`src/rtl/peri_pkg.sv`:
```
// Shared definitions for the peripheral-link blocks: receiver state encoding,
// idle levels of the link lines and a constant-evaluable clog2.
package peri_pkg;

  typedef enum logic [1:0] {
    ST_IDLE = 2'd0,
    ST_RECV = 2'd1,
    ST_LONG = 2'd2
  } rx_state_e;

  localparam logic IDLE_CLK  = 1'b0;
  localparam logic IDLE_DATA = 1'b0;
  localparam logic IDLE_CS   = 1'b1;

  function automatic int unsigned peri_clog2(input int unsigned value);
    int unsigned r;
    r = 0;
    for (int i = 0; i < 32; i++) begin
      if ((64'd1 << i) < 64'(value)) begin
        r = i + 1;
      end else begin
        r = r;
      end
    end
    return r;
  endfunction

endpackage

```
`src/rtl/sync_edge.sv`:
```
// Multi-flop synchronizer for one link line followed by a one-flop edge detector.
// Edges are suppressed until the chain holds only post-reset samples.
module sync_edge #(
  parameter int   STAGES    = 2,
  parameter logic RESET_VAL = 1'b0
) (
  input  logic clock,
  input  logic reset,
  input  logic i_d,
  output logic o_level,
  output logic o_rise,
  output logic o_fall
);

  logic [STAGES-1:0] r_sync;
  logic              r_prev;
  logic [STAGES:0]   r_fill;
  logic              w_armed;

  // Synchronizer chain, edge-history flop and post-reset fill tracker
  always_ff @(posedge clock) begin
    if (reset) begin
      r_sync <= {STAGES{RESET_VAL}};
      r_prev <= RESET_VAL;
      r_fill <= '0;
    end else begin
      r_sync <= {r_sync[STAGES-2:0], i_d};
      r_prev <= r_sync[STAGES-1];
      r_fill <= {r_fill[STAGES-1:0], 1'b1};
    end
  end

  // A line held at a non-idle level through reset must not look like an edge.
  assign w_armed = r_fill[STAGES];
  assign o_level = r_sync[STAGES-1];
  assign o_rise  = w_armed & r_sync[STAGES-1] & ~r_prev;
  assign o_fall  = w_armed & ~r_sync[STAGES-1] & r_prev;

endmodule

```
`src/rtl/peri_serial_rx.sv`:
```
// Receiver for the bit-banged peripheral link: synchronizes P_CLOCK/P_DATA/P_CS,
// shifts in MSB-first frames and hands complete words over a valid/ack register.
module peri_serial_rx
  import peri_pkg::*;
#(
  parameter int WIDTH       = 16,
  parameter int SYNC_STAGES = 2
) (
  input  logic             clock,
  input  logic             reset,
  input  logic             s_clk,
  input  logic             s_data,
  input  logic             s_cs,
  output logic [WIDTH-1:0] word_out,
  output logic             word_valid,
  input  logic             word_ack,
  output logic             frame_err,
  output logic             overrun,
  output logic             busy
);

  localparam int             CW   = peri_clog2(WIDTH + 1);
  localparam logic [CW-1:0] FULL = CW'(WIDTH);

  logic w_clk_level, w_clk_rise, w_clk_fall;
  logic w_data_level, w_data_rise, w_data_fall;
  logic w_cs_level, w_cs_rise, w_cs_fall;
  logic w_unused;

  rx_state_e        r_state, w_next_state;
  logic [WIDTH-1:0] r_shift;
  logic [CW-1:0]    r_count;
  logic [WIDTH-1:0] r_word;
  logic             r_valid, r_ferr, r_overrun;
  logic             w_clear, w_shift, w_load, w_ferr;

  sync_edge #(.STAGES(SYNC_STAGES), .RESET_VAL(IDLE_CLK)) u_sync_clk (
    .clock(clock), .reset(reset), .i_d(s_clk),
    .o_level(w_clk_level), .o_rise(w_clk_rise), .o_fall(w_clk_fall)
  );

  sync_edge #(.STAGES(SYNC_STAGES), .RESET_VAL(IDLE_DATA)) u_sync_data (
    .clock(clock), .reset(reset), .i_d(s_data),
    .o_level(w_data_level), .o_rise(w_data_rise), .o_fall(w_data_fall)
  );

  sync_edge #(.STAGES(SYNC_STAGES), .RESET_VAL(IDLE_CS)) u_sync_cs (
    .clock(clock), .reset(reset), .i_d(s_cs),
    .o_level(w_cs_level), .o_rise(w_cs_rise), .o_fall(w_cs_fall)
  );

  assign w_unused = &{1'b0, w_clk_level, w_clk_fall, w_data_rise, w_data_fall, w_cs_level};

  // State register
  always_ff @(posedge clock) begin
    if (reset) begin
      r_state <= ST_IDLE;
    end else begin
      r_state <= w_next_state;
    end
  end

  // Next-state and datapath controls; a cs edge always wins over a coincident clock edge
  always_comb begin
    w_next_state = r_state;
    w_clear      = 1'b0;
    w_shift      = 1'b0;
    w_load       = 1'b0;
    w_ferr       = 1'b0;
    case (r_state)
      ST_IDLE: begin
        if (w_cs_fall) begin
          w_next_state = ST_RECV;
          w_clear      = 1'b1;
        end else begin
          w_next_state = ST_IDLE;
        end
      end
      ST_RECV: begin
        if (w_cs_rise) begin
          w_next_state = ST_IDLE;
          if (r_count == FULL) begin
            w_load = 1'b1;
          end else begin
            w_ferr = 1'b1;
          end
        end else if (w_clk_rise) begin
          if (r_count == FULL) begin
            w_next_state = ST_LONG;
          end else begin
            w_shift = 1'b1;
          end
        end else begin
          w_next_state = ST_RECV;
        end
      end
      ST_LONG: begin
        if (w_cs_rise) begin
          w_next_state = ST_IDLE;
          w_ferr       = 1'b1;
        end else begin
          w_next_state = ST_LONG;
        end
      end
      default: begin
        w_next_state = ST_IDLE;
      end
    endcase
  end

  // Shift register and bit counter; the counter never passes FULL since shifting stops there
  always_ff @(posedge clock) begin
    if (reset) begin
      r_shift <= '0;
      r_count <= '0;
    end else if (w_clear) begin
      r_shift <= '0;
      r_count <= '0;
    end else if (w_shift) begin
      r_shift <= {r_shift[WIDTH-2:0], w_data_level};
      r_count <= r_count + CW'(1);
    end else begin
      r_shift <= r_shift;
      r_count <= r_count;
    end
  end

  // Output holding register with valid/ack handshake and sticky overrun
  always_ff @(posedge clock) begin
    if (reset) begin
      r_word    <= '0;
      r_valid   <= 1'b0;
      r_ferr    <= 1'b0;
      r_overrun <= 1'b0;
    end else begin
      r_ferr <= w_ferr;
      if (w_load) begin
        r_word  <= r_shift;
        r_valid <= 1'b1;
        if (r_valid && !word_ack) begin
          r_overrun <= 1'b1;
        end else begin
          r_overrun <= r_overrun;
        end
      end else if (r_valid && word_ack) begin
        r_valid <= 1'b0;
      end else begin
        r_valid <= r_valid;
      end
    end
  end

  assign word_out   = r_word;
  assign word_valid = r_valid;
  assign frame_err  = r_ferr;
  assign overrun    = r_overrun;
  assign busy       = (r_state != ST_IDLE);

endmodule

```
`config.mk`:
```
export PLATFORM = ihp-sg13g2
export DESIGN_NAME = peri_serial_rx
export DESIGN_NICKNAME = d
export VERILOG_FILES = /design/src/rtl/peri_pkg.sv /design/src/rtl/sync_edge.sv /design/src/rtl/peri_serial_rx.sv
export SDC_FILE = /design/constraint.sdc
export NUM_CORES = 1
export LEC_CHECK = 0
export BUFFER_PORTS_ARGS = -buffer_cell sg13g2_buf_2
export CAP_MARGIN = 20
export CORE_MARGIN = 17
export CORE_UTILIZATION = 50
export CTS_CLUSTER_DIAMETER = 30
export CTS_CLUSTER_SIZE = 5
export DETAILED_ROUTE_END_ITERATION = 7
export PLACE_DENSITY = 0.75
export SYNTH_ARGS = -nofsm -noshare
export SYNTH_HDL_FRONTEND = slang
export SYNTH_SLANG_ARGS = --single-unit
```
`constraint.sdc`:
```
create_clock -name clock -period 1.17 [get_ports clock]
set_input_delay 0.234 -clock clock [delete_from_list [all_inputs] [get_ports clock]]
set_output_delay 0.234 -clock clock [all_outputs]
set_load 0.02 [all_outputs]
```
`ihp-sg13g2_excerpts/config.mk`:
```
# From ihp-sg13g2/config.mk (excerpt)
# A value set with ?= is a default, which the design's own settings replace.
export DONT_USE_CELLS += \
sg13g2_lgcp_1 \
sg13g2_sighold \
sg13g2_slgcp_1 \
sg13g2_dfrbp_2
export CORE_MARGIN ?= 17.5
export PLACE_DENSITY ?= 0.65
export MIN_ROUTING_LAYER    ?= Metal2
export MAX_ROUTING_LAYER    ?= Metal5
```
`ihp-sg13g2_excerpts/tech.lef`:
```
# From ihp-sg13g2/lef/sg13g2_tech.lef (excerpt)
LAYER Metal2
  TYPE ROUTING ;
  DIRECTION VERTICAL ;
  PITCH 0.48 ;
  WIDTH 0.20 ;
END Metal2
LAYER Metal3
  TYPE ROUTING ;
  DIRECTION HORIZONTAL ;
  PITCH 0.42 ;
  WIDTH 0.20 ;
END Metal3
LAYER Metal4
  TYPE ROUTING ;
  DIRECTION VERTICAL ;
  PITCH 0.48 ;
  WIDTH 0.20 ;
END Metal4
LAYER Metal5
  TYPE ROUTING ;
  DIRECTION HORIZONTAL ;
  PITCH 0.42 ;
  WIDTH 0.20 ;
END Metal5
# From ihp-sg13g2/lef/sg13g2_stdcell.lef (excerpt)
SITE CoreSite
  CLASS CORE ;
  SIZE 0.48 BY 3.78 ;
END CoreSite
```
`ihp-sg13g2_excerpts/setRC.tcl`:
```
# From ihp-sg13g2/setRC.tcl (excerpt)
# Resistance in kohm and capacitance in pF, per um of wire. Final timing uses extracted values instead.
set_layer_rc -layer Metal2 -resistance 2.53519E-03 -capacitance 1.69121E-04
set_layer_rc -layer Metal3 -resistance 1.54329E-03 -capacitance 1.82832E-04
set_layer_rc -layer Metal4 -resistance 6.31424E-04 -capacitance 1.66454E-04
set_layer_rc -layer Metal5 -resistance 6.84051E-04 -capacitance 8.57431E-05
set_wire_rc -signal -resistance 2.07259E-03 -capacitance 1.73072E-04
set_wire_rc -clock -resistance 2.48603E-03 -capacitance 1.44812E-04
```
`ihp-sg13g2_excerpts/cells.lib`:
```
/* Excerpt of the cell library that the flow read, with its values unchanged. It holds, for a
   selection of cell families, the type with the most total area after synthesis of run 1. It also
   covers part of the worst setup path after layout of run 1. Some of that path's arcs have their
   delay table, with only the index points near the path's slews and loads. The other tables are
   samples, cut to their first index points. Everything else is left out. */
/* ihp-sg13g2/lib/sg13g2_stdcell_typ_1p20V_25C.lib */
library (sg13g2_stdcell_typ_1p20V_25C) {
  delay_model : table_lookup;
  capacitive_load_unit (1,pf);
  leakage_power_unit : "1pW";
  time_unit : "1ns";
  voltage_unit : "1V";
  input_threshold_pct_fall : 50;
  input_threshold_pct_rise : 50;
  nom_temperature : 25;
  nom_voltage : 1.2;
  output_threshold_pct_fall : 50;
  output_threshold_pct_rise : 50;
  slew_lower_threshold_pct_fall : 20;
  slew_lower_threshold_pct_rise : 20;
  slew_upper_threshold_pct_fall : 80;
  slew_upper_threshold_pct_rise : 80;
  operating_conditions (sg13g2_stdcell_typ_1p20V_25C) {
    process : 1;
    temperature : 25;
    voltage : 1.2;
  }
  power_lut_template (POWER_7x7ds1) {
    variable_1 : input_transition_time;
    variable_2 : total_output_net_capacitance;
  }
  lu_table_template (TIMING_DELAY_7x7ds1) {
    variable_1 : input_net_transition;
    variable_2 : total_output_net_capacitance;
  }
  power_lut_template (passive_POWER_7x1ds1) {
    variable_1 : input_transition_time;
  }
  cell (sg13g2_a21oi_1) {
    area : 9.072;
    cell_leakage_power : 114.477;
    pin (Y) {
      direction : "output";
      function : "!((A1*A2)+B1)";
    }
    pin (A1) {
      direction : "input";
      capacitance : 0.00301392;
    }
    pin (A2) {
      direction : "input";
      capacitance : 0.00304949;
    }
    pin (B1) {
      direction : "input";
      capacitance : 0.00287829;
    }
  }
  cell (sg13g2_a21oi_2) {
    area : 14.5152;
    pin (Y) {
      direction : "output";
      function : "!((A1*A2)+B1)";
      timing () {
        related_pin : "A2";
        timing_sense : negative_unate;
        timing_type : combinational;
        cell_rise (TIMING_DELAY_7x7ds1) {
          index_1 ("0.0186, 0.0966");
          index_2 ("0.001, 0.0468");
          values ( \
            "0.0509954, 0.185723", \
            "0.0785486, 0.218856" \
          );
        }
      }
    }
    pin (A1) {
      direction : "input";
      capacitance : 0.00581304;
    }
    pin (A2) {
      direction : "input";
      capacitance : 0.00608028;
    }
    pin (B1) {
      direction : "input";
      capacitance : 0.00564011;
    }
  }
  cell (sg13g2_buf_2) {
    area : 9.072;
    pin (X) {
      direction : "output";
      function : "A";
      timing () {
        related_pin : "A";
        timing_sense : positive_unate;
        timing_type : combinational;
        cell_fall (TIMING_DELAY_7x7ds1) {
          index_1 ("0.0966, 0.174");
          index_2 ("0.001, 0.0468");
          values ( \
            "0.0973287, 0.160149", \
            "0.121182, 0.185907" \
          );
        }
      }
    }
    pin (A) {
      direction : "input";
      capacitance : 0.00261926;
    }
  }
  cell (sg13g2_dfrbpq_1) {
    area : 48.9888;
    cell_leakage_power : 510.516;
    pin (Q) {
      direction : "output";
      function : "IQ";
    }
    pin (CLK) {
      direction : "input";
      capacitance : 0.00276968;
      internal_power () {
        rise_power (passive_POWER_7x1ds1) {
          index_1 ("0.0186, 0.0966");
          values ( \
            "0.0110468, 0.0106605" \
          );
        }
      }
    }
    pin (D) {
      direction : "input";
      capacitance : 0.00141962;
    }
    pin (RESET_B) {
      direction : "input";
      capacitance : 0.00508666;
    }
    ff (IQ,IQN) {
      clear : "RESET_B'";
      clocked_on : "CLK";
      next_state : "D";
    }
  }
  cell (sg13g2_dfrbpq_2) {
    area : 50.8032;
    pin (Q) {
      direction : "output";
      function : "IQ";
      timing () {
        related_pin : "CLK";
        timing_sense : non_unate;
        timing_type : rising_edge;
        cell_rise (TIMING_DELAY_7x7ds1) {
          index_1 ("0.0186, 0.0966");
          index_2 ("0.001, 0.0468, 0.078");
          values ( \
            "0.167479, 0.239245, 0.282804", \
            "0.205028, 0.276785, 0.320311" \
          );
        }
      }
    }
    pin (CLK) {
      direction : "input";
      capacitance : 0.00277906;
    }
    pin (D) {
      direction : "input";
      capacitance : 0.00142328;
    }
    pin (RESET_B) {
      direction : "input";
      capacitance : 0.00513072;
    }
    ff (IQ,IQN) {
      clear : "RESET_B'";
      clocked_on : "CLK";
      next_state : "D";
    }
  }
  cell (sg13g2_mux2_1) {
    area : 18.144;
    cell_leakage_power : 246.339;
    pin (X) {
      direction : "output";
      function : "(!S*A0)+(S*A1)";
    }
    pin (A0) {
      direction : "input";
      capacitance : 0.00278055;
    }
    pin (A1) {
      direction : "input";
      capacitance : 0.00288461;
    }
    pin (S) {
      direction : "input";
      capacitance : 0.00505031;
    }
  }
  cell (sg13g2_nand2_1) {
    area : 7.2576;
    cell_leakage_power : 81.2456;
    pin (Y) {
      direction : "output";
      function : "!(A*B)";
      internal_power () {
        related_pin : "B";
        rise_power (POWER_7x7ds1) {
          index_1 ("0.0186, 0.0966, 0.174");
          index_2 ("0.001, 0.0234");
          values ( \
            "0.00191815, 0.00206323", \
            "0.00176814, 0.00192937", \
            "0.00188254, 0.00186873" \
          );
        }
      }
    }
    pin (A) {
      direction : "input";
      capacitance : 0.00288593;
    }
    pin (B) {
      direction : "input";
      capacitance : 0.00297812;
    }
  }
  cell (sg13g2_nand3b_1) {
    area : 12.7008;
    pin (Y) {
      direction : "output";
      function : "!(!A_N*B*C)";
      timing () {
        related_pin : "B";
        timing_sense : negative_unate;
        timing_type : combinational;
        cell_fall (TIMING_DELAY_7x7ds1) {
          index_1 ("0.0186, 0.0966");
          index_2 ("0.001, 0.0234");
          values ( \
            "0.0562315, 0.19242", \
            "0.0810279, 0.225939" \
          );
        }
      }
    }
    pin (A_N) {
      direction : "input";
      capacitance : 0.00222256;
    }
    pin (B) {
      direction : "input";
      capacitance : 0.00297309;
    }
    pin (C) {
      direction : "input";
      capacitance : 0.00298984;
    }
  }
  cell (sg13g2_or3_1) {
    area : 12.7008;
    pin (X) {
      direction : "output";
      function : "(A+B+C)";
      timing () {
        related_pin : "C";
        timing_sense : positive_unate;
        timing_type : combinational;
        cell_fall (TIMING_DELAY_7x7ds1) {
          index_1 ("0.0186, 0.0966, 0.174");
          index_2 ("0.001, 0.0234");
          values ( \
            "0.11264, 0.18736", \
            "0.141305, 0.216676", \
            "0.164365, 0.241043" \
          );
        }
      }
    }
    pin (A) {
      direction : "input";
      capacitance : 0.00259423;
    }
    pin (B) {
      direction : "input";
      capacitance : 0.00252763;
    }
    pin (C) {
      direction : "input";
      capacitance : 0.00240308;
    }
  }
  cell (sg13g2_or4_1) {
    area : 14.5152;
    pin (X) {
      direction : "output";
      function : "(A+B+C+D)";
      timing () {
        related_pin : "B";
        timing_sense : positive_unate;
        timing_type : combinational;
        cell_fall (TIMING_DELAY_7x7ds1) {
          index_1 ("0.0186, 0.0966");
          index_2 ("0.001, 0.0234");
          values ( \
            "0.181325, 0.268258", \
            "0.207851, 0.294941" \
          );
        }
      }
    }
    pin (A) {
      direction : "input";
      capacitance : 0.00258785;
    }
    pin (B) {
      direction : "input";
      capacitance : 0.00249715;
    }
    pin (C) {
      direction : "input";
      capacitance : 0.00246439;
    }
    pin (D) {
      direction : "input";
      capacitance : 0.00238229;
    }
  }
}
```
---- Word level (Yosys, flattened, before mapping) ----
Cells that the tools add are included.
storage, ports and cells
  register bits ........................... 56
  bits in latches ......................... 0
  RAM bits ................................ 0
  bits in read-only memories .............. 0
  input port bits ......................... 6
  output and inout port bits .............. 20
  word-level logic and storage cells ...... 60
  memories kept ........................... 0
operators by class
  add/sub/neg operators ................... 1
  $mul .................................... 0
  divide/modulo/power cells ............... 0
  $lt $le $gt $ge ......................... 0
  eq/ne operators ......................... 4
  shifts and indexed selects .............. 0
  multiplexer cells ....................... 22
  bitwise gates (word level) .............. 9
  reductions and logical operators ........ 8
operators by type and width
  operator               number
  $mux W1                16
  $mux W2                4
  $and A1 B1 Y1          6
  $pmux W2 S3            1
  $add A5 B1 Y5 const B  1
  $eq A5 B5 Y1 const B   1
  $ne A4 B3 Y1 const B   1
  $reduce_bool A2 Y1     2
  $not A1 Y1             3
  $eq A2 B1 Y1 const B   1
  $eq A2 B2 Y1 const B   1
  $logic_and A1 B1 Y1    2
  $logic_not A2 Y1       1
  $pmux W1 S2            1
  $reduce_and A2 Y1      1
  $reduce_or A2 Y1       1
  $logic_not A1 Y1       1

---- Longest topological paths before layout ----
Gate-level depths: netlist of run 1.
  word-level depth ........................ 6
  depth in mapped cells ................... 7
  depth with buffers taken out ............ 4

---- Cells and area by module ----
A second synthesis of run 1 with hierarchy kept.
second synthesis, totals
  cell total of the unflattened synthesis .. 232
  area, all modules ....................... 4726.5 um^2
modules (own cells, without submodules)
  module          times used  cells an instance  area an instance (um^2)  sequential area each (um^2)
  peri_serial_rx  1           181                3539.9                   2057.5
  sync_edge       3           17                 395.5                    293.9

---- Worst setup path before layout of run 1 ----
OpenSTA, ideal clock, no wires.
  path kind ............................... register to register
  start ................................... reg u_sync_cs.r_fill[2]
  end ..................................... reg r_shift[10]
  setup time .............................. 122 ps
  arrival time ............................ 948 ps
  slack ................................... 100 ps
  cell stages (with the launch flop) ...... 7
  clock period less this slack ............ 1070 ps
  cell sequence ........................... dfrbpq_1 > nand3b_1 > nor3_2 > and2_1 > buf_8 > buf_16 > mux2_1
on the way
  longest elaborated chain between the ends .. 5
  elaborated cells on any way between the ends .. 9
  those cells by class .................... mux: 4; bitwise: 4; reduce/logical: 1
RTL lines
  item                               line                   source
  start: declaration                 sync_edge.sv:17        logic [STAGES:0] r_fill;
  start signal: assignment           sync_edge.sv:29        r_fill <= {r_fill[STAGES-1:0], 1'b1};
  $and A1 B1 Y1 (2 in series)        sync_edge.sv:37        assign o_fall = w_armed & ~r_sync[STAGES-1] & r_prev;
  $mux W1                            peri_serial_rx.sv:72   if (w_cs_fall) begin
  $mux W1                            peri_serial_rx.sv:70   case (r_state)
  $reduce_or A2 Y1 (no source line)  --
  end signal: assignment             peri_serial_rx.sv:120  r_shift <= {r_shift[WIDTH-2:0], w_data_level};
  end signal: assignment             peri_serial_rx.sv:123  r_shift <= r_shift;
  end: declaration                   peri_serial_rx.sv:31   logic [WIDTH-1:0] r_shift;
Parallel ways exist; a longest one is shown, timed or not.
A chain may end at the register's enable or synchronous reset.

---- Worst setup path after layout of run 1 ----
  start ................................... reg u_sync_cs.r_fill[2]
  end ..................................... reg r_count[4]
on the way
  longest elaborated chain between the ends .. 5
  elaborated cells on any way between the ends .. 9
  those cells by class .................... mux: 4; bitwise: 4; reduce/logical: 1
RTL lines
  item                               line                   source
  $and A1 B1 Y1 (2 in series)        sync_edge.sv:37
  $mux W1                            peri_serial_rx.sv:72
  $mux W1                            peri_serial_rx.sv:70
  $reduce_or A2 Y1 (no source line)  --
  end signal: assignment             peri_serial_rx.sv:121  r_count <= r_count + CW'(1);
  end signal: assignment             peri_serial_rx.sv:124  r_count <= r_count;
  end: declaration                   peri_serial_rx.sv:32   logic [CW-1:0] r_count;
Parallel ways exist; a longest one is shown, timed or not.

---- Use of the excerpt's cells after synthesis of run 1 ----
instances and area
  library cell                   number  area of all instances (um^2)
  dfrbpq_1                       53      2596.4
  nand2_1                        36      261.3
  a21oi_1                        23      208.7
  mux2_1                         10      181.4
  nand3b_1                       4       50.8
  or4_1                          2       29.0
  buf_2                          3       27.2
  or3_1                          2       25.4
  types not in the excerpt (22)  95      941.7
  all cells                      228     4321.9

---- Cell delays on the worst setup path of the routed design of run 1 ----
Loads are pin plus wire capacitance. Wire resistance can move a delay away from a plain table lookup.
launch
  path kind ............................... register to register
  launch clock arrival .................... 0.2302 ns
arcs
  library cell  pins      edge in and out  input wire delay (ns)  input transition (ns)  fanout  load capacitance (pF)  arc delay (ns)
  dfrbpq_2      CLK to Q  rise to rise     0.0000                 0.0478                 4       0.0180                 0.2080
  nand3b_1      B to Y    rise to fall     0.0001                 0.0490                 2       0.0125                 0.1377
  buf_2         A to X    fall to fall     0.0001                 0.1266                 4       0.0207                 0.1338
  or4_1         B to X    fall to fall     0.0001                 0.0461                 4       0.0200                 0.2641
  or3_1         C to X    fall to fall     0.0002                 0.1001                 1       0.0070                 0.1626
  a21oi_2       A2 to Y   fall to rise     0.0001                 0.0452                 1       0.0056                 0.0741
at the end point
  arrival time ............................ 1.2113 ns
  data required time ...................... 1.2748 ns
  slack ................................... 0.0635 ns

==> impl_results.md, run 1 <==
* Arr. time, crit path at 1.21 ns
* Crit. End Element: register
* Placed insts at 315
* Register area share after synthesis at 60.08%
* H-Tree Level Count at 3
* Setup-failing EPs final at 0
* Kind of start point of the critical path: register
* WL Metal4 at 98 µm
* GR Util All Layers at 5.975%
* Synth Flop Type: dfrbpq_1
* Yosys cell types at 30
* Leading area contributor after synthesis: dfrbpq_1
* Leakage at 218.2 nW
* Vias in the first global route at 1785
* Buffers on Ports at 25
* Total grt overflow at 0
* Avg Cell Area, Syn at 18.96 µm²
* Initial Utilization at 51.42%
* Hold EP: u_sync_clk.r_sync[0]
* Cell Area, Synth at 4322 µm²
* Vias/cell at 5.177
* Row Count at 24
* Final WL at 6.608 mm
* Hold Path Class: in -> reg
* CTS root buffer: buf_4
* CTS buffer count at 9
* Post-synth top area share at 60.08%
* Post-place setup slack at -0.01317 ns
* DR pass1 iterations at 4
* GPL Wtd Cong at 0.4725
* Final Cycle Share at 94.57%
* Critical path type: reg -> reg
* RR Endpoint: r_count[4]
* CP max FO at 4
* Core footprint at 8404 µm²
* Die ar. at 16120 µm²
* Worst-margin pin slew at 0.2183 ns
* Top-count cell post-synth: dfrbpq_1
* Clock period minus worst slack at 1.106 ns
* Nets@finish at 339
* Layout cell share with drive strength beyond 1 at 17.37%
* Pin count of the biggest net entering global routing at 9
* CTS tree: done
* CTS sink count at 53
* Inserted Diodes at 0
* Antenna Nets Post-Route at 0
* Via count at 1729
* First-pass GRT wire length at 10.56 mm
* Wl on Metal2 at 3.549 mm
* YS warnings at 1
* Post-synthesis cell count at 228
* Fin util at 61.77%
* Top cells by count, synth: dfrbpq_1 (53), nand2_1 (36), a21oi_1 (23)
* Min-Delay Path Depth at 2
* Die X at 127.0 µm
* Reg clk slew, reported paths at 0.05 ns
* Hold_buf cts at 0
* PwrDens at 612.8 nW/µm²
* P&R area growth vs syn at 20.11%
* Non-Filler Instances at 334
* Final hold violations at 0
* Req. time, crit path at 1.27 ns
* Fin. max-slew vios at 0
* Initial antenna violation count at 0
* Outcome: finished clean
* Peak supply drop at 0.006233 V
* Clock Skew at 0.004756 ns
* TAP cells at 0
* Setup slack after layout at 0.06354 ns
* Slew HR at 91.29%
* RSZ-0062 raised after global routing: false
* IO Count at 26
* Peak Freq at 0.9038 GHz
* Area contributors post-synth: dfrbpq_1 (60%), nand2_1 (6.0%), a21oi_1 (4.8%)
* First DRT Iteration DRCs at 108
* DRC violations left at 0
* Worst r2r path cells at 5
* Height of the chip at 127.0 µm
* #FFs+latches synth at 53
* Dpl hpwl at 5.122 mm
* Worst skew pair latency at 0.23 ns
* FF-to-FF setup slack at 0.06 ns
* Worst-case clock buffer depth at 2
* Max-fanout violation count at 0
* Final setup TNS at 0 ns
* Worst r2r src: u_sync_cs.r_fill[2]
* DR WL/cell at 19.78 µm
* Max-Cap Viols at 0
* Min-delay src: s_clk
* DR WL Metal3 at 2.959 mm
* Hold WS at 0.1533 ns
[logic make-up (layout without fill, tap and decap cells)]
logic type / Yosys count / in the layout / synth area share, %
simple gates: 93 / 93 / 19.52
flops: 53 / 53 / 60.08
buf+inv: 34 / 88 / 6.591
compound gates: 31 / 31 / 6.801
mux: 15 / 15 / 6.507
other cells: 1 / 53 / 0.1679
xor+xnor: 1 / 1 / 0.3359
[critical path, cell delays in order (launching register included)]
cell,delay (ns)
dfrbpq_2,0.21
nand3b_1,0.14
buf_2,0.13
or4_1,0.26
or3_1,0.16
a21oi_2,0.07
[how the worst max path moves through the flow]
stage | startpoint | slack (ns) | to | depth (start not counted)
final | u_sync_cs.r_fill[2] | 0.06 | r_count[4] | 5
after CTS | u_sync_cs.r_fill[2] | 0.002 | r_count[4] | 5
after global placement | u_sync_cs.r_fill[2] | 0.01 | r_count[3] | 5
after floorplan | u_sync_cs.r_fill[2] | 0.1 | r_shift[10] | 6
after global routing | u_sync_cs.r_fill[2] | 0.0006 | r_count[4] | 5
after detailed placement | u_sync_cs.r_fill[2] | -0.01 | r_count[2] | 5
[state kept, by name, summed over array words and instances, names as in the netlist]
signal / flops
r_shift: 16
word_out: 16
u_sync_cs.r_prev: 1
r_count: 5
r_state: 2
u_sync_clk.r_sync: 2
u_sync_clk.r_prev: 1
overrun: 1
u_sync_data.r_sync: 2
u_sync_cs.r_fill: 3
word_valid: 1
frame_err: 1
u_sync_cs.r_sync: 2
[where the power goes]
group	switching, mW	internal, mW
Sequential	0.00432	2.45
Clock	0.375	0.291
Combinational	0.0452	0.0198
Total	0.424	2.76
[cells in the final DEF, fill, tap and decap left out, types with 6 or more instances in the layout]
cell	netlist	layout
a21oi_1	23	22
buf_1	7	19
buf_2	3	32
buf_4	0	12
dfrbpq_1	53	52
inv_1	21	24
mux2_1	10	10
nand2_1	36	36
nor2b_1	9	9
nor3_1	18	18
or2_1	6	6
tiehi	1	53
[cell type report]
cell class	count	area (µm²)
Multi-Input combinational cell	140	1452
Clock buffer	9	130.6
Timing Repair Buffer	55	495.3
Fill cell	451	3213
Sequential cell	53	2598
Inverter	21	114.3
Clock inverter	3	16.33
Tie cell	53	384.7
[per-layer routing]
metal	up-vias	track usage, %	part of all wire, %
Metal1	950	-	-
Metal2	753	15.24	54
Metal3	26	9.355	45
Metal4	0	0	1.5
Metal5	-	0	0
[timing repair]
item / in CTS / in global routing
setup buffers: 0 / 7
hold endpoints to repair: 0 / 0
endpoints found under the setup margin: 3 / 30
gates resized for setup: 1 / 6
pin swaps: 1 / 5
[metrics by stage]
| stage | instance area [µm²] | power [mW] |
|---|---|---|
| final | 5191 | 3.181 |
| after detailed placement | 4962 | 2.544 |
| after floorplan | 4699 | 2.525 |
| after global placement | 4962 | 2.542 |
| after global routing | 5191 | 3.276 |
| after CTS | 5120 | 3.199 |
(Power assumes the default switching activity.)
==> inputs of run 2 (changes only) <==
- CORE_UTILIZATION: 50 -> 40
- PLACE_DENSITY: 0.75 -> 0.62
==> impl_results.md, run 2 (synthesis results as in run 1) <==
* RSZ-0062 raised after global routing: true
* DR WL Metal3 at 2.892 mm (-2.3%)
* Nets@finish at 334 (-1.5%)
* RR Endpoint: word_out[9]
* Buffers on Ports at 25 (unchanged)
* Die ar. at 19030 µm² (+18%)
* Arr. time, crit path at 1.21 ns (about the same)
* Placed insts at 314 (-0.32%)
* GR Util All Layers at 4.873% (-1.1 points)
* Footprint of the multi-input gates at 1435 µm² (-1.1%)
* Critical path startpoint: u_sync_cs.r_sync[1]
* CP max FO at 8 (+4)
* Worst skew pair latency at 0.23 ns (about the same)
* Kind of start point of the critical path: register
* Worst-margin pin slew at 0.2033 ns (-0.01507 ns)
* Die X at 137.9 µm (+8.6%)
* TAP cells at 0 (unchanged)
* Initial antenna violation count at 0 (unchanged)
* Clock Skew at 0.003162 ns (-0.001594 ns)
* Layout cell share with drive strength beyond 1 at 17.33% (-0.040 points)
* Worst r2r src: u_sync_cs.r_sync[1]
* Slew HR at 91.89% (+0.60 points)
* Max-fanout violation count at 0 (unchanged)
* CTS sink count at 53 (unchanged)
* Core footprint at 10140 µm² (+21%)
* WL Metal4 at 49 µm (-50%)
* Clock period minus worst slack at 1.097 ns (-0.008988 ns)
* Max-Cap Viols at 0 (unchanged)
* CTS root buffer: buf_4
* GPL Wtd Cong at 0.4821 (+2.0%)
* Fin. max-slew vios at 0 (unchanged)
* First-pass GRT wire length at 10.35 mm (-2.0%)
* Dpl hpwl at 4.825 mm (-5.8%)
* Filler instances at 605 (+34%)
* Wl on Metal2 at 3.283 mm (-7.5%)
* Worst-case clock buffer depth at 2 (unchanged)
* Final WL at 6.224 mm (-5.8%)
* Vias/cell at 4.906 (-5.2%)
* Setup slack after layout at 0.07253 ns (+0.008988 ns)
* First DRT Iteration DRCs at 96 (-11%)
* Peak supply drop at 0.004597 V (-26%)
* Placed Area at 4970 µm² (+0.15%)
* Final hold violations at 0 (unchanged)
* Total grt overflow at 0 (unchanged)
* Peak Freq at 0.9112 GHz (+0.82%)
* Final Total Pwr at 3.189 mW (+0.26%)
* Post-place setup slack at 0.03497 ns (+0.04814 ns)
* Reg clk slew, reported paths at 0.05 ns (about the same)
* Non-Filler Instances at 329 (-1.5%)
* Height of the chip at 137.9 µm (+8.6%)
* DR pass1 iterations at 4 (unchanged)
* Final Cycle Share at 93.80% (-0.77 points)
* Sequential cell area at 2596 µm² (about the same)
* Hold_buf cts at 0 (unchanged)
* FF-to-FF setup slack at 0.07 ns (about the same)
* Vias in the first global route at 1730 (-3.1%)
* Inserted Diodes at 0 (unchanged)
* H-Tree Level Count at 3 (unchanged)
* P&R area growth vs syn at 19.14%
* DR WL/cell at 18.92 µm (-4.4%)
* Leakage at 326.2 nW (+49%)
* DRC violations left at 0 (unchanged)
* Critical Path End: word_out[9]
* Initial Utilization at 42.61% (-8.8 points)
* Setup-failing EPs final at 0 (unchanged)
* Row Count at 26 (+8.3%)
* Most frequent cells in the layout: dfrbpq_1 (53), tiehi (53), nand2_1 (36), buf_2 (34), inv_1 (24)
* CTS buffer count at 9 (unchanged)
* PwrDens at 619.3 nW/µm² (+1.1%)
* Pin count of the biggest net entering global routing at 9 (unchanged)
* Fin util at 50.77% (-11 points)
* CTS tree: done
* Hold Path Class: in -> reg
* Final instance area at 5149 µm² (-0.80%)
* Critical path type: reg -> reg
* Outcome: finished clean
* Crit. End Element: register
* Via count at 1614 (-6.7%)
* Req. time, crit path at 1.28 ns (about the same)
* Worst r2r path cells at 6 (+1)
* IO Count at 26 (unchanged)
* Antenna Nets Post-Route at 0 (unchanged)
-- run 2: area by class of cell --
type	instances	share of cell area, %
clock buffer	9	2.537
clock inverter	3	0.3171
inverter	21	2.220
multi-input combinational	140	27.87
sequential	53	50.42
tie	53	7.470
timing repair buffer	50	9.161
-- run 2: routing by layer --
metal   vias to the layer above  global-route usage, %  part of all wire [%]
Metal3                        8                  7.956                    46
Metal5                        -                      0                     0
Metal1                      942                      -                     -
Metal2                      664                  12.03                    53
Metal4                        0                      0                  0.79
-- run 2: power breakdown --
group	switching [mW]	internal, mW
combinational	0.0431	0.0232
clock	0.382	0.291
sequential	0.00399	2.44
-- run 2: what timing repair did --
item	4_1_cts	5_1_grt
resized for setup	0	2
setup buffers	0	3
endpoints found under the setup margin	0	24
hold endpoints to repair	0	0
-- run 2: how the worst min path moves through the flow --
stage                               from                    end  slack (ns)  cells after the start
floorplan           u_sync_clk.r_sync[0]   u_sync_clk.r_sync[1]        0.25                      1
global placement     u_sync_cs.r_fill[0]    u_sync_cs.r_fill[1]        0.25                      1
detailed placement   u_sync_cs.r_fill[1]    u_sync_cs.r_fill[2]        0.25                      1
CTS                                s_clk   u_sync_clk.r_sync[0]        0.13                      2
global route                      s_data  u_sync_data.r_sync[0]        0.11                      2
finish                            s_data  u_sync_data.r_sync[0]        0.15                      2
-- run 2: critical path, stage by stage (launching register included) --
cell	delay [ns]
dfrbpq_1	0.22
nand3b_1	0.18
or4_1	0.23
buf_4	0.10
buf_2	0.11
nand2_1	0.05
a21oi_1	0.08
-- run 2: through the flow --
| stage | TNS [ns] | hold slack, ns |
|---|---|---|
| final | 0 | 0.1455 |
| after global routing | -0.07607 | 0.1109 |
| after CTS | 0 | 0.1288 |
| after detailed placement | 0 | 0.2505 |
| after global placement | 0 | 0.2485 |
| after floorplan | 0 | 0.2464 |
==> inputs of run 3 (changes only) <==
- CORE_UTILIZATION: 40 -> 45
- PLACE_DENSITY: 0.62 -> 0.69
==> impl_results.md, run 3 (synthesis results as in run 1) <==
* Die ar. at 17420 µm² (-8.4%)
* CTS tree: done
* Initial Utilization at 46.94% (+4.3 points)
* Most frequent cells in the layout: tiehi (53), dfrbpq_1 (52), nand2_1 (36), buf_2 (30), inv_1 (24)
* P&R area growth vs syn at 18.64%
* Sw Pwr at 415.7 µW (-3.2%)
* Filler instances at 523 (-14%)
* Fin. max-slew vios at 0 (unchanged)
* Crit. End Element: register
* CTS sink count at 53 (unchanged)
* DRC violations left at 0 (unchanged)
* Antenna Nets Post-Route at 0 (unchanged)
* Reg clk slew, reported paths at 0.05 ns (about the same)
* Footprint of the multi-input gates at 1435 µm² (unchanged)
* Slew HR at 92.66% (+0.76 points)
* Height of the chip at 132 µm (-4.3%)
* Core footprint at 9208 µm² (-9.2%)
* Clock power frac at 20.7% (-0.4 points)
* RSZ-0062 raised after global routing: false
* Arr. time, crit path at 1.21 ns (about the same)
* Hold Path Class: in -> reg
* Dpl hpwl at 4.598 mm (-4.7%)
* H-Tree Level Count at 3 (unchanged)
* Sequential cell area at 2598 µm² (about the same)
* Pin count of the biggest net entering global routing at 9 (unchanged)
* Max-Cap Viols at 0 (unchanged)
* Inserted Diodes at 0 (unchanged)
* CTS buffer count at 9 (unchanged)
* CP max FO at 4 (-4)
* Vias in the first global route at 1706 (-1.4%)
* First-pass GRT wire length at 9.684 mm (-6.4%)
* Critical path type: reg -> reg
* Worst-margin pin slew at 0.1841 ns (-0.01914 ns)
* Final instance area at 5127 µm² (-0.42%)
* Layout cell share with drive strength beyond 1 at 16.11% (-1.2 points)
* Most common cell after layout, fill and taps aside: tiehi
* Via count at 1593 (-1.3%)
* CTS root buffer: buf_4
* Max-fanout violation count at 0 (unchanged)
* Max incr delay on CP at 0.26 ns (+0.03 ns)
* Crit-path slowest cell: or4_1
* Placed insts at 316 (+0.64%)
* Worst skew pair latency at 0.24 ns (about the same)
* Final Total Pwr at 3.175 mW (-0.44%)
* Outcome: finished clean
* Peak supply drop at 0.005551 V (+21%)
* Row Count at 25 (-3.8%)
* Total grt overflow at 0 (unchanged)
* Final hold violations at 0 (unchanged)
* Switching share of total power at 13.09% (-0.38 points)
* Setup-failing EPs final at 0 (unchanged)
* DR pass1 iterations at 4 (unchanged)
* Top Family by Delay on Critical Path: simple AND/OR/NAND/NOR gates
* Final Cycle Share at 93.53% (-0.27 points)
* Crit path cell chain: nand3b_1, buf_1, or4_1, or3_1, a21oi_1
* Clock Skew at 0.004782 ns (+0.001620 ns)
* Peak Freq at 0.9138 GHz (+0.29%)
* Initial antenna violation count at 0 (unchanged)
* Seq pwr share at 77.2% (+0.4 points)
* IO Count at 26 (unchanged)
* Buffers on Ports at 25 (unchanged)
* Clock period minus worst slack at 1.094 ns (-0.003169 ns)
* Req. time, crit path at 1.29 ns (about the same)
* Int Pwr at 2.759 mW (about the same)
* Vias/cell at 4.842 (-1.3%)
* Kind of start point of the critical path: register
* Worst-case clock buffer depth at 2 (unchanged)
* Final setup TNS at 0 ns (unchanged)
* Final WL at 5.822 mm (-6.5%)
* Fin util at 55.68% (+4.9 points)
* DR WL/cell at 17.70 µm (-6.5%)
* Die X at 132 µm (-4.3%)
* Placed Area at 4966 µm² (about the same)
* First DRT Iteration DRCs at 85 (-11%)
* Leakage at 273.1 nW (-16%)
* GR Util All Layers at 5.059% (+0.19 points)
* GPL Wtd Cong at 0.4656 (-3.4%)
* Hold_buf cts at 0 (unchanged)
* Non-Filler Instances at 329 (unchanged)
* Nets@finish at 334 (unchanged)
* Buf/Inv on CP at 1 (-1)
* TAP cells at 0 (unchanged)
* PwrDens at 619.3 nW/µm² (about the same)
* Logic pwr share at 2.1% (about the same)
## run 3: worst reg2reg max path: cells and delay by family (launching register included)
kind / cells / stage delay [ns]
flops: 1 / 0.22
simple gates: 3 / 0.56
compound gates: 1 / 0.07
buf+inv: 1 / 0.13
## run 3: per-stage QoR
| stage | hold WS (ns) | setup slack, ns |
|---|---|---|
| floorplan | 0.2464 | 0.09997 |
| global placement | 0.2481 | 0.07830 |
| detailed placement | 0.2478 | 0.06243 |
| CTS | 0.1341 | 0.05249 |
| global route | 0.1094 | 0.002384 |
| finish | 0.1446 | 0.07570 |
## run 3: per-layer routing
metal / GRT usage, % / routed length (µm)
Metal5: 0 / 0
Metal4: 0 / 30
Metal3: 8.041 / 2584
Metal2: 12.78 / 3208
## run 3: final cells by class
class | instances | area share (%)
Timing Repair Buffer | 50 | 8.740
Clock inverter | 3 | 0.3185
Tie cell | 53 | 7.502
Inverter | 21 | 2.229
Sequential cell | 53 | 50.67
Multi-Input combinational cell | 140 | 27.99
Clock buffer | 9 | 2.548
## run 3: timing repair
action                     4_1_cts  5_1_grt
setup buffers                    0        1
resized for setup                0        4
setup endpoints to repair        0       16
## run 3: path summary, 6_finish.rpt
kind                                      startpoint                    to  slack [ns]  depth (start not counted)
worst max-delay path             u_sync_cs.r_fill[2]            r_count[4]        0.08                          5
worst min-delay path                           s_clk  u_sync_clk.r_sync[0]        0.14                          2
worst max register to register   u_sync_cs.r_fill[2]            r_count[4]        0.08                          5
worst min register to register  u_sync_clk.r_sync[0]  u_sync_clk.r_sync[1]        0.26                          1
## run 3: power by group through the flow
| stage | sequential, mW | clock [mW] | combinational [mW] |
|---|---|---|---|
| floorplan | 2.48 | 0 | 0.0433 |
| global placement | 2.48 | 0 | 0.0627 |
| detailed placement | 2.48 | 0 | 0.0634 |
| CTS | 2.45 | 0.686 | 0.0636 |
| global route | 2.45 | 0.759 | 0.0757 |
| finish | 2.45 | 0.659 | 0.0656 |
